<file path="src/rtl/instr_pkg.sv">
// Shared instruction-format definitions for the instruction FIFO and the issue arbiter.
// Field positions are fixed by the instruction encoding.
package instr_pkg;

   localparam int INSTR_W      = 32;
   localparam int FIELD_ADRS_W = 9;
   localparam int DEF_DEPTH    = 8;

   localparam int OPC_MSB = 31;
   localparam int OPC_LSB = 29;
   localparam int OVR_MSB = 28;
   localparam int OVR_LSB = 27;
   localparam int SRC_MSB = 17;
   localparam int SRC_LSB = 9;
   localparam int DST_MSB = 8;
   localparam int DST_LSB = 0;

   // Bits 26:18 carry no field that matters to dependency tracking.
   typedef struct packed {
      logic [OPC_MSB-OPC_LSB:0] opc;
      logic [OVR_MSB-OVR_LSB:0] ovr;
      logic [OVR_LSB-SRC_MSB-2:0] rsvd;
      logic [SRC_MSB-SRC_LSB:0] src;
      logic [DST_MSB-DST_LSB:0] dst;
   } instr_t;

endpackage

</file>
<file path="src/rtl/instr_dep_cmp.sv">
// Hazard comparator for one queued entry against the arbiter's candidate addresses.
// Flags RAW, WAW and WAR overlaps; opcode and override bits play no part.
module instr_dep_cmp
   import instr_pkg::*;
#(
   parameter int WIDTH  = INSTR_W,
   parameter int ADRS_W = FIELD_ADRS_W
) (
   input  logic [WIDTH-1:0]  entry_i,
   input  logic              valid_i,
   input  logic [ADRS_W-1:0] query_src_i,
   input  logic [ADRS_W-1:0] query_dst_i,
   output logic              hit_o
);

   logic [ADRS_W-1:0] e_src;
   logic [ADRS_W-1:0] e_dst;
   logic              unused_fields;

   assign e_src = entry_i[SRC_LSB +: ADRS_W];
   assign e_dst = entry_i[DST_LSB +: ADRS_W];

   assign unused_fields = ^entry_i[WIDTH-1:SRC_LSB+ADRS_W];

   assign hit_o = valid_i & ((e_dst == query_src_i) |
                             (e_dst == query_dst_i) |
                             (e_src == query_dst_i));

endmodule

</file>
<file path="src/rtl/instr_fifo.sv">
// Per-lane instruction queue between the issue arbiter and the execute stage,
// first-word-fall-through, with a dependency lookup across all queued entries.
module instr_fifo
   import instr_pkg::*;
#(
   parameter int DEPTH  = DEF_DEPTH,     // power of two, 2 or more
   parameter int WIDTH  = INSTR_W,
   parameter int ADRS_W = FIELD_ADRS_W
) (
   input  logic                     clk,
   input  logic                     reset,
   input  logic                     push,
   input  logic [WIDTH-1:0]         push_instr,
   output logic                     full,
   input  logic                     pop,
   output logic [WIDTH-1:0]         pop_instr,
   output logic                     empty,
   output logic [$clog2(DEPTH):0]   count,
   input  logic [ADRS_W-1:0]        query_src,
   input  logic [ADRS_W-1:0]        query_dst,
   output logic                     dep_hit,
   output logic                     overflow,
   output logic                     underflow
);

   localparam int PTR_W = $clog2(DEPTH);

   // Handshake: push is a request, !full (or full with a same-cycle accepted pop)
   // is its ready; pop is a request, !empty is its ready. Transfer happens on the
   // rising edge where both are high; a refused request only sets a sticky flag.

   logic [WIDTH-1:0] mem_q [DEPTH];
   logic [PTR_W-1:0] rd_ptr_q, rd_ptr_d;
   logic [PTR_W-1:0] wr_ptr_q, wr_ptr_d;
   logic [PTR_W:0]   count_q, count_d;
   logic             overflow_q, overflow_d;
   logic             underflow_q, underflow_d;
   logic             pop_acc, push_acc;
   logic [DEPTH-1:0] hit;

   assign empty    = (count_q == '0);
   assign full     = (count_q == (PTR_W+1)'(DEPTH));
   assign pop_acc  = pop & ~empty;
   assign push_acc = push & (~full | pop_acc);

   always_comb begin
      rd_ptr_d    = rd_ptr_q;
      wr_ptr_d    = wr_ptr_q;
      count_d     = count_q;
      overflow_d  = overflow_q;
      underflow_d = underflow_q;
      if (pop_acc)  rd_ptr_d = rd_ptr_q + PTR_W'(1);
      if (push_acc) wr_ptr_d = wr_ptr_q + PTR_W'(1);
      if (push_acc && !pop_acc)      count_d = count_q + (PTR_W+1)'(1);
      else if (pop_acc && !push_acc) count_d = count_q - (PTR_W+1)'(1);
      if (push && full && !pop_acc) overflow_d  = 1'b1;
      if (pop && empty)             underflow_d = 1'b1;
   end

   always_ff @(posedge clk or posedge reset) begin
      if (reset) begin
         rd_ptr_q    <= '0;
         wr_ptr_q    <= '0;
         count_q     <= '0;
         overflow_q  <= 1'b0;
         underflow_q <= 1'b0;
      end else begin
         rd_ptr_q    <= rd_ptr_d;
         wr_ptr_q    <= wr_ptr_d;
         count_q     <= count_d;
         overflow_q  <= overflow_d;
         underflow_q <= underflow_d;
      end
   end

   // Storage is left unreset; count-derived valid bits mask stale contents.
   always_ff @(posedge clk) begin
      if (push_acc) mem_q[wr_ptr_q] <= push_instr;
   end

   assign pop_instr = empty ? '0 : mem_q[rd_ptr_q];
   assign count     = count_q;
   assign overflow  = overflow_q;
   assign underflow = underflow_q;

   for (genvar i = 0; i < DEPTH; i++) begin : g_dep
      logic [PTR_W-1:0] offs;
      logic             valid;
      assign offs  = PTR_W'(i) - rd_ptr_q;
      assign valid = ({1'b0, offs} < count_q);

      instr_dep_cmp #(
         .WIDTH  (WIDTH),
         .ADRS_W (ADRS_W)
      ) u_cmp (
         .entry_i     (mem_q[i]),
         .valid_i     (valid),
         .query_src_i (query_src),
         .query_dst_i (query_dst),
         .hit_o       (hit[i])
      );
   end

   assign dep_hit = |hit;

endmodule

</file>
<file path="config.mk">
export PLATFORM = ihp-sg13g2
export DESIGN_NAME = instr_fifo
export DESIGN_NICKNAME = d
export VERILOG_FILES = /design/src/rtl/instr_pkg.sv /design/src/rtl/instr_dep_cmp.sv /design/src/rtl/instr_fifo.sv
export SDC_FILE = /design/constraint.sdc
export NUM_CORES = 1
export LEC_CHECK = 0
export BUFFER_PORTS_ARGS = -buffer_cell sg13g2_buf_2
export CAP_MARGIN = 40
export CORE_ASPECT_RATIO = 0.8
export CORE_UTILIZATION = 25
export DETAILED_ROUTE_END_ITERATION = 10
export HOLD_SLACK_MARGIN = 0.03
export PLACE_DENSITY = 0.5
export SYNTH_ARGS = -nofsm -noshare
export SYNTH_HDL_FRONTEND = slang
export SYNTH_SLANG_ARGS = --single-unit
</file>
<file path="constraint.sdc">
create_clock -name clk -period 1.9 [get_ports clk]
set_input_delay 0.38 -clock clk [delete_from_list [all_inputs] [get_ports clk]]
set_output_delay 0.38 -clock clk [all_outputs]
set_load 0.02 [all_outputs]
</file>
==> impl_metrics.csv, run 1 <==
group,metric,value,unit
status,status,"complete, but fails checks",
status,violations,"negative setup slack",
global_routing,grt.busiest_layer,"Metal2",
clocking,clockBufferDepth,3,
global_routing,grt_pass1_vias,11300,
logic_synthesis,syn_area,28800,um2
sta,fin_setup_tns,-0.366,ns
power_and_ir_drop,power_density,877,nW/um2
sta,slew_headroom,0.847,
floorplanning,num_rows,79,
global_routing,antenna_found_initial,0,
finish,area_growth,21.2,%
floorplanning,die_w,415,um
route,dr.pass1.iters,4,
sta,drv_slew,0,
floorplanning,core,113000,um2
finish,antenna_cells,0,
sta,setup_ws,-0.366,ns
logic_synthesis,ys_seq_area_frac,0.455,
logic_synthesis,synth_cell_types,32,
placement,io_buffers,94,
power_and_ir_drop,p_leak,5160,nW
global_routing,grt_util_metal4,0.00121,
route,drt_iter0_drc,470,
placement,place_congestion,0.493,
worst_setup_path,end_kind,"output pin",
placement,dp_slack,-0.573,ns
worst_setup_path,critPathMaxFanout,5,
worst_setup_path,cp-start-kind,"input pin",
global_routing,grt_pass1_wl,97500,um
sta,drv_fanout,0,
clocking,insertion_delay,0.28,ns
clocking,clkTransAtPathRegs,0.03,ns
finish,drive_above_1_share,0.223,
clocking,cts_max_level,3,
sta,final.setup_skew,0.00870,ns
power_and_ir_drop,total_power,30.7,mW
finish,nets,1769,
logic_synthesis,avgSynthCellArea,22.2,um2
sta,fin_crit,2.27,ns
finish,seqCellArea,13200,um2
global_routing,grt_use_metal2,0.139,
finish,n_fill_cell,7290,
sta,setup_violations,1,
logic_synthesis,synth.ff_latch_count,268,
logic_synthesis,netlist_instances,1298,
global_routing,grt_max_degree,9,
run,drv_cap,0,
route,postRouteAntennaNets,0,
global_routing,grtUsageTotal,0.0627,
route,vias,10300,
floorplanning,die_h,339,um
worst_setup_path,arrival,1.89,ns
finish,final_util,0.309,
min_path,hold_path.class,"reg -> reg",
sta,timing.final.crit_share,1.19,
sta,rsz0062_at_grt,"true",
clocking,cts_buffers,43,
floorplanning,tap_cells,0,
floorplanning,die_area,141000,um2
global_routing,metal3_usage,0.113,
floorplanning,io_pins,95,
finish,multiInputGateArea,13100,um2
clocking,cts_hold_buf,0,
sta,whs,0.283,ns
route,routed_wl,68300,um
worst_setup_path,worst-setup-path-type,"in -> out",
sta,max_freq,0.441,GHz
clocking,root_buffer,"buf_16",
sta,worstMarginPinSlew,0.384,ns
sta,finalHoldViolations,0,
global_routing,grt_overflow_total,0,
route,drc_errors,0,
clocking,cts.sinks,268,
logic_synthesis,yosysWarningCount,1,
route,vias_per_cell,6.01,
worst_setup_path,cp.required,1.52,ns
power_and_ir_drop,ir_worst_vdd,12.0,mV
clocking,tritoncts,"done",
route,wire_per_inst,39.7,um
placement,place_hpwl,52900,um
floorplanning,start_util,0.255,
==> kinds of logic (layout without fill, tap and decap cells) <==
| group | count (synthesis) | after routing | synth area share |
|---|---|---|---|
| multiplexers | 320 | 320 | 0.246 |
| flip-flops | 268 | 268 | 0.455 |
| XOR/XNOR | 225 | 225 | 0.113 |
| buffers and inverters | 213 | 380 | 0.0998 |
| AND/OR/NAND/NOR | 201 | 201 | 0.0623 |
| AO/OA/AOI/OAI | 70 | 70 | 0.0235 |
| other | 1 | 256 | 0.000252 |
==> flip-flops by register name, indices dropped and copies added, names as in the netlist <==
signal	count
overflow	1
underflow	1
count	4
mem_q	256
wr_ptr_q	3
rd_ptr_q	3
==> report_power, final <==
group	switching [mW]	internal, mW	total (mW)
registers	1.97	11.6	13.6
clock network	1.85	3.75	5.61
logic	4.63	6.81	11.4
==> through the flow <==
| stage | cell area, um2 | cells |
|---|---|---|
| 2_1_floorplan | 30700 | 1553 |
| 3_3_place_gp | 30600 | 1630 |
| 3_5_place_dp | 30600 | 1630 |
| 4_1_cts | 33600 | 1692 |
| 5_1_grt | 34900 | 1720 |
| 6_report | 34900 | 1720 |
==> placed cells by master (no fill, tap or decap), drive strengths merged <==
master	synthesis	routed
a21oi	41	41
nor2b	6	6
or2	2	2
a221oi	5	5
xor2	64	64
mux4	64	64
o21ai	19	19
and2	2	2
nand2b	4	4
nand4	27	27
mux2	256	256
a22oi	1	1
tiehi	1	256
inv	9	10
nand3	24	24
and3	2	2
buf	204	370
nor2	14	14
xnor2	161	161
nand2	84	84
a21o	4	4
nor3	10	10
nor4	26	26
dfrbpq	268	268
==> critical path, stage by stage <==
cell and delay, ns:
buf_2 0.08, buf_4 0.11, xor2_1 0.18, nor4_1 0.08
nand4_1 0.09, and3_1 0.14, nand4_1 0.12, o21ai_1 0.14
nand4_1 0.32, buf_4 0.17, buf_8 0.08
==> cells in the mapped netlist <==
cell	number	share of area
dfrbpq_1	268	0.46
mux2_1	256	0.16
xnor2_1	161	0.081
buf_1	129	0.032
nand2_1	77	0.019
mux4_1	64	0.085
xor2_1	64	0.032
a21oi_1	41	0.013
nand4_1	27	0.010
nor4_1	26	0.0098
buf_16	24	0.038
nand3_1	24	0.0076
buf_2	22	0.0069
buf_8	20	0.016
o21ai_1	19	0.0060
nor2_1	11	0.0028
nor3_1	10	0.0031
buf_4	9	0.0045
inv_1	8	0.0015
nand2_2	7	0.0026
nor2b_1	6	0.0019
a221oi_1	5	0.0025
a21o_1	4	0.0018
nor2_2	3	0.0011
and2_1	2	0.00063
and3_1	2	0.00088
nand2b_1	2	0.00063
nand2b_2	2	0.0010
or2_1	2	0.00063
a22oi_1	1	0.00038
inv_2	1	0.00025
tiehi	1	0.00025
==> metal layers <==
layer	part of all wire	wire, um
Metal2	0.50	34300
Metal3	0.48	33000
Metal4	0.015	1040
Metal5	0.00088	60
==> cell type report <==
| type | instances | share of cell area |
|---|---|---|
| timing repair buffer | 321 | 0.127 |
| sequential | 268 | 0.379 |
| multi-input combinational | 816 | 0.375 |
| clock buffer | 49 | 0.0636 |
| clock inverter | 1 | 0.000312 |
| inverter | 9 | 0.00161 |
| tie | 256 | 0.0532 |
==> repair_timing <==
item,in CTS,in global routing
gates resized for setup,142,124
setup buffers,15,32
pin swaps,33,26
endpoints found under the setup margin,35,53
==> path summary, 6_finish.rpt <==
kind | from | endpoint | slack, ns | cells after the start
setup reg to reg | count[2]$_DFFE_PP0P_ | mem_q[1][30]$_DFFE_PP_ | 0.09 | 10
setup / recovery | query_src[7] | dep_hit | -0.37 | 11
hold / removal | underflow$_DFFE_PP0P_ | underflow$_DFFE_PP0P_ | 0.28 | 1
min in group asynchronous | reset | count[2]$_DFFE_PP0P_ | 0.44 | 2
hold reg to reg | underflow$_DFFE_PP0P_ | underflow$_DFFE_PP0P_ | 0.28 | 1
max in group asynchronous | reset | wr_ptr_q[2]$_DFFE_PP0P_ | 1.14 | 3
Power figures use the tool's default switching activity.
==> run 2: changes to the inputs <==
--- a/config.mk
+++ b/config.mk
@@ -12,6 +12,7 @@
 export DETAILED_ROUTE_END_ITERATION = 10
 export HOLD_SLACK_MARGIN = 0.03
 export PLACE_DENSITY = 0.5
+export REMOVE_ABC_BUFFERS = 1
 export SYNTH_ARGS = -nofsm -noshare
 export SYNTH_HDL_FRONTEND = slang
 export SYNTH_SLANG_ARGS = --single-unit
==> impl_metrics.csv, run 2 (synthesized netlist as in run 1, its figures left out) <==
group,metric,value,unit
placement,place_area,30900,um2
sta,rsz0062_at_grt,"true",
sta,fin_setup_tns,-0.195,ns
global_routing,grtUsageTotal,0.0625,
finish,area_growth,20.9,%
min_path,worstHoldStart,"underflow$_DFFE_PP0P_",
worst_setup_path,cp-start-kind,"input pin",
sta,setup_violations,1,
finish,top_register,"mem_q",
power_and_ir_drop,total_power,30.1,mW
sta,drv_fanout,0,
worst_setup_path,reg2reg_depth,9,
power_and_ir_drop,power_density,863,nW/um2
sta,max_freq,0.477,GHz
global_routing,grt_pass1_wl,97000,um
sta,drv_slew,0,
clocking,insertion_delay,0.28,ns
finish,design_area,34900,um2
sta,finalHoldViolations,0,
floorplanning,core,113000,um2
worst_setup_path,regToRegStartpoint,"count[2]$_DFFE_PP0P_",
floorplanning,die_h,339,um
clocking,tritoncts,"done",
route,drc_errors,0,
status,status,"complete, but fails checks",
power_and_ir_drop,p_leak,5160,nW
finish,drive_above_1_share,0.223,
worst_setup_path,startpoint,"query_dst[2]",
global_routing,grt_max_degree,9,
finish,seqCellArea,13200,um2
floorplanning,die_w,415,um
route,drt_iter0_drc,445,
clocking,clkTransAtPathRegs,0.02,ns
route,postRouteAntennaNets,0,
sta,whs,0.280,ns
global_routing,grt_overflow_total,0,
route,wire_per_inst,39.8,um
global_routing,antenna_found_initial,0,
route,vias,10200,
floorplanning,num_rows,79,
finish,final_cell_mix,"256 x mux2_1, 256 x tiehi, 222 x dfrbpq_1",
clocking,clockBufferDepth,3,
clocking,cts_buffers,43,
sta,setup_ws,-0.195,ns
finish,antenna_cells,0,
clocking,root_buffer,"buf_16",
status,violations,"negative setup slack",
finish,multiInputGateArea,13200,um2
global_routing,grt_pass1_vias,11300,
sta,final.setup_skew,0.0125,ns
clocking,cts_max_level,3,
route,dr.pass1.iters,4,
floorplanning,io_pins,95,
sta,timing.final.crit_share,1.10,
min_path,hold_depth,1,
finish,largest_reg_flops,256,
finish,n_fill_cell,7304,
finish,final_util,0.308,
clocking,cts_hold_buf,0,
sta,slew_headroom,0.864,
sta,fin_crit,2.09,ns
route,vias_per_cell,5.90,
finish,nets,1778,
placement,place_congestion,0.493,
run,drv_cap,0,
floorplanning,tap_cells,0,
placement,place_hpwl,52900,um
worst_setup_path,cp.required,1.52,ns
placement,io_buffers,94,
worst_setup_path,arrival,1.71,ns
power_and_ir_drop,ir_worst_vdd,10.7,mV
floorplanning,die_area,141000,um2
worst_setup_path,critPathMaxFanout,6,
clocking,cts.sinks,268,
floorplanning,start_util,0.255,
route,routed_wl,68800,um
sta,worstMarginPinSlew,0.342,ns
worst_setup_path,worst-setup-path-type,"in -> out",
worst_setup_path,end_kind,"output pin",
min_path,hold_path.class,"reg -> reg",
-- run 2: changes by cell type in the layout (fill, tap and decap cells not counted), sizes merged --
cell / delta
buf: +9
-- run 2: timing repair --
| action | CTS | global route |
|---|---|---|
| pin swaps | 62 | 17 |
| endpoints found under the setup margin | 33 | 28 |
| setup buffers | 33 | 15 |
| resized for setup | 152 | 58 |
-- run 2: path summary, 6_finish.rpt --
path / end / slack [ns]
hold reg to reg: underflow$_DFFE_PP0P_ / 0.28
hold / removal: underflow$_DFFE_PP0P_ / 0.28
setup / recovery: dep_hit / -0.19
setup reg to reg: mem_q[5][6]$_DFFE_PP_ / 0.17
min in group asynchronous: wr_ptr_q[0]$_DFFE_PP0P_ / 0.40
max in group asynchronous: rd_ptr_q[1]$_DFFE_PP0P_ / 1.18
-- run 2: report_power, final --
group          internal [mW]  total [mW]  switching (mW)
registers               11.6        13.5            1.85
logic                   6.27        11.0            4.69
clock network           3.75        5.68            1.92
-- run 2: metrics by stage --
stage / setup WS, ns / std cells
3_5_place_dp: -0.410 / 1637
4_1_cts: -0.210 / 1715
5_1_grt: -0.309 / 1729
2_1_floorplan: -1.46 / 1349
6_report: -0.195 / 1729
3_3_place_gp: -0.432 / 1637
-- run 2: area by class of cell --
| type | instances | share of cell area |
|---|---|---|
| Clock buffer | 49 | 0.0637 |
| Clock inverter | 1 | 0.000312 |
| Inverter | 9 | 0.00177 |
| Multi-Input combinational cell | 816 | 0.379 |
| Sequential cell | 268 | 0.379 |
| Tie cell | 256 | 0.0533 |
| Timing Repair Buffer | 330 | 0.123 |
-- run 2: worst max-delay path, stage by stage --
cell and delay (ns):
buf_4 0.08, buf_8 0.08, xor2_1 0.17, nor4_2 0.07, buf_2 0.08, nor3_2 0.11
nand4_1 0.13, o21ai_1 0.12, nand4_1 0.25, buf_4 0.15, buf_8 0.08
-- run 2: metal layers --
metal | part of all wire | GRT usage | wire length, um
Metal5 | 0.000087 | 0 | 6
Metal4 | 0.011 | 0.000324 | 741
Metal3 | 0.49 | 0.114 | 34000
Metal2 | 0.49 | 0.137 | 34000
==> run 3: changes to the inputs <==
--- a/config.mk
+++ b/config.mk
@@ -5,7 +5,7 @@
 export SDC_FILE = /design/constraint.sdc
 export NUM_CORES = 1
 export LEC_CHECK = 0
-export BUFFER_PORTS_ARGS = -buffer_cell sg13g2_buf_2
+export BUFFER_PORTS_ARGS = -buffer_cell sg13g2_buf_1
 export CAP_MARGIN = 40
 export CORE_ASPECT_RATIO = 0.8
 export CORE_UTILIZATION = 25
==> impl_metrics.csv, run 3 (synthesized netlist as in run 1, its figures left out) <==
group,metric,value,unit
placement,io_buffers,94,
clocking,clockBufferDepth,3,
finish,nets,1774,
sta,drv_slew,0,
route,wl_metal4,683,um
finish,instances_no_fill,1725,
global_routing,grt_pass1_vias,11300,
global_routing,grt_max_degree,9,
placement,dp_cells,1641,
clocking,cts_max_level,3,
floorplanning,die_w,415,um
sta,final.setup_skew,0.00783,ns
floorplanning,io_pins,95,
sta,max_freq,0.471,GHz
floorplanning,die_h,339,um
sta,setup_violations,1,
route,wl_metal3,33700,um
run,drv_cap,0,
global_routing,grt_overflow_total,0,
status,violations,"negative setup slack",
finish,final_cell_mix,"256 x mux2_1, 256 x tiehi, 242 x dfrbpq_1",
route,postRouteAntennaNets,0,
route,vias_per_cell,5.91,
route,drc_errors,0,
clocking,cts.sinks,268,
floorplanning,tap_cells,0,
global_routing,grtUsageTotal,0.0619,
worst_setup_path,arrival,1.74,ns
global_routing,antenna_found_initial,0,
route,wl_metal2,33400,um
power_and_ir_drop,power_density,860,nW/um2
worst_setup_path,cp-start-kind,"input pin",
route,drt_iter0_drc,484,
placement,place_area,30600,um2
clocking,insertion_delay,0.28,ns
sta,slew_headroom,0.865,
finish,largest_reg_flops,256,
worst_setup_path,critPathMaxFanout,6,
placement,place_hpwl,52700,um
clocking,clkTransAtPathRegs,0.02,ns
status,status,"complete, but fails checks",
clocking,cts_buffers,43,
floorplanning,core,113000,um2
sta,whs,0.278,ns
finish,seqCellArea,13200,um2
finish,antenna_cells,0,
power_and_ir_drop,p_leak,5190,nW
clocking,tritoncts,"done",
finish,top_register,"mem_q",
placement,place_congestion,0.476,
sta,finalHoldViolations,0,
route,vias,10200,
route,dr.pass1.iters,4,
global_routing,grt_pass1_wl,96100,um
sta,worstMarginPinSlew,0.340,ns
worst_setup_path,worst-setup-path-type,"in -> out",
worst_setup_path,end_kind,"output pin",
sta,timing.final.crit_share,1.12,
sta,drv_fanout,0,
finish,n_fill_cell,7308,
sta,rsz0062_at_grt,"true",
sta,fin_crit,2.12,ns
floorplanning,start_util,0.255,
finish,multiInputGateArea,13100,um2
floorplanning,die_area,141000,um2
floorplanning,num_rows,79,
finish,final_util,0.301,
power_and_ir_drop,ir_worst_vdd,10.4,mV
clocking,root_buffer,"buf_16",
route,wire_per_inst,39.3,um
sta,setup_ws,-0.223,ns
finish,drive_above_1_share,0.160,
min_path,hold_path.class,"reg -> reg",
worst_setup_path,cp.required,1.52,ns
clocking,cts_hold_buf,0,
finish,design_area,34100,um2
route,routed_wl,67800,um
finish,area_growth,18.3,%
-- run 3: changes by cell type in the layout (fill, tap and decap cells not counted), sizes merged --
cell,previous run,this run
buf,379,375
-- run 3: final cells by class --
cell class / count / area share
inverters: 9 / 0.00165
clock inverters: 1 / 0.000319
tie cells: 256 / 0.0544
repair buffers: 326 / 0.108
clock buffers: 49 / 0.0651
flip-flops and latches: 268 / 0.386
multi-input cells: 816 / 0.384
-- run 3: per-stage QoR --
stage	TNS (ns)	total power, mW	setup slack, ns
after floorplan	-34.28	20.0	-1.46
after global placement	-0.460	23.1	-0.460
after detailed placement	-0.442	23.2	-0.442
after CTS	-0.262	29.3	-0.260
after global routing	-0.426	30.7	-0.338
final	-0.223	29.3	-0.223
-- run 3: worst paths after layout --
path,depth (start not counted),slack [ns],end,from
max,12,-0.22,dep_hit,query_dst[0]
min,1,0.28,underflow$_DFFE_PP0P_,underflow$_DFFE_PP0P_
max reg2reg,11,0.10,mem_q[0][18]$_DFFE_PP_,count[1]$_DFFE_PP0P_
min reg2reg,1,0.28,underflow$_DFFE_PP0P_,underflow$_DFFE_PP0P_
max in group asynchronous,3,1.19,rd_ptr_q[2]$_DFFE_PP0P_,reset
min in group asynchronous,2,0.40,overflow$_DFFE_PP0P_,reset
-- run 3: power breakdown --
group | switching (mW) | total [mW] | internal, mW
Clock | 1.89 | 5.64 | 3.75
Combinational | 4.57 | 10.3 | 5.73
Sequential | 1.83 | 13.4 | 11.6
-- run 3: critical path, cell delays in order --
cell     delay [ns]
buf_4          0.08
buf_8          0.09
buf_4          0.09
xnor2_1        0.11
nand4_1        0.22
nor4_1         0.24
nor3_2         0.10
buf_1          0.08
nor2b_1        0.06
a21oi_1        0.04
nand4_1        0.13
buf_8          0.11
-- run 3: what timing repair did --
item	in CTS	in global routing
setup buffers	22	21
endpoints found under the hold margin	0	0
pin swaps	36	38
gates resized for setup	138	56
setup endpoints to repair	34	251
-- run 3: routing by layer --
layer   GRT usage  up-vias  share of wire
Metal1          -     5316              -
Metal2      0.134     4746           0.49
Metal3      0.115      126           0.50
Metal4          0        7          0.010
Metal5          0        -        0.00081
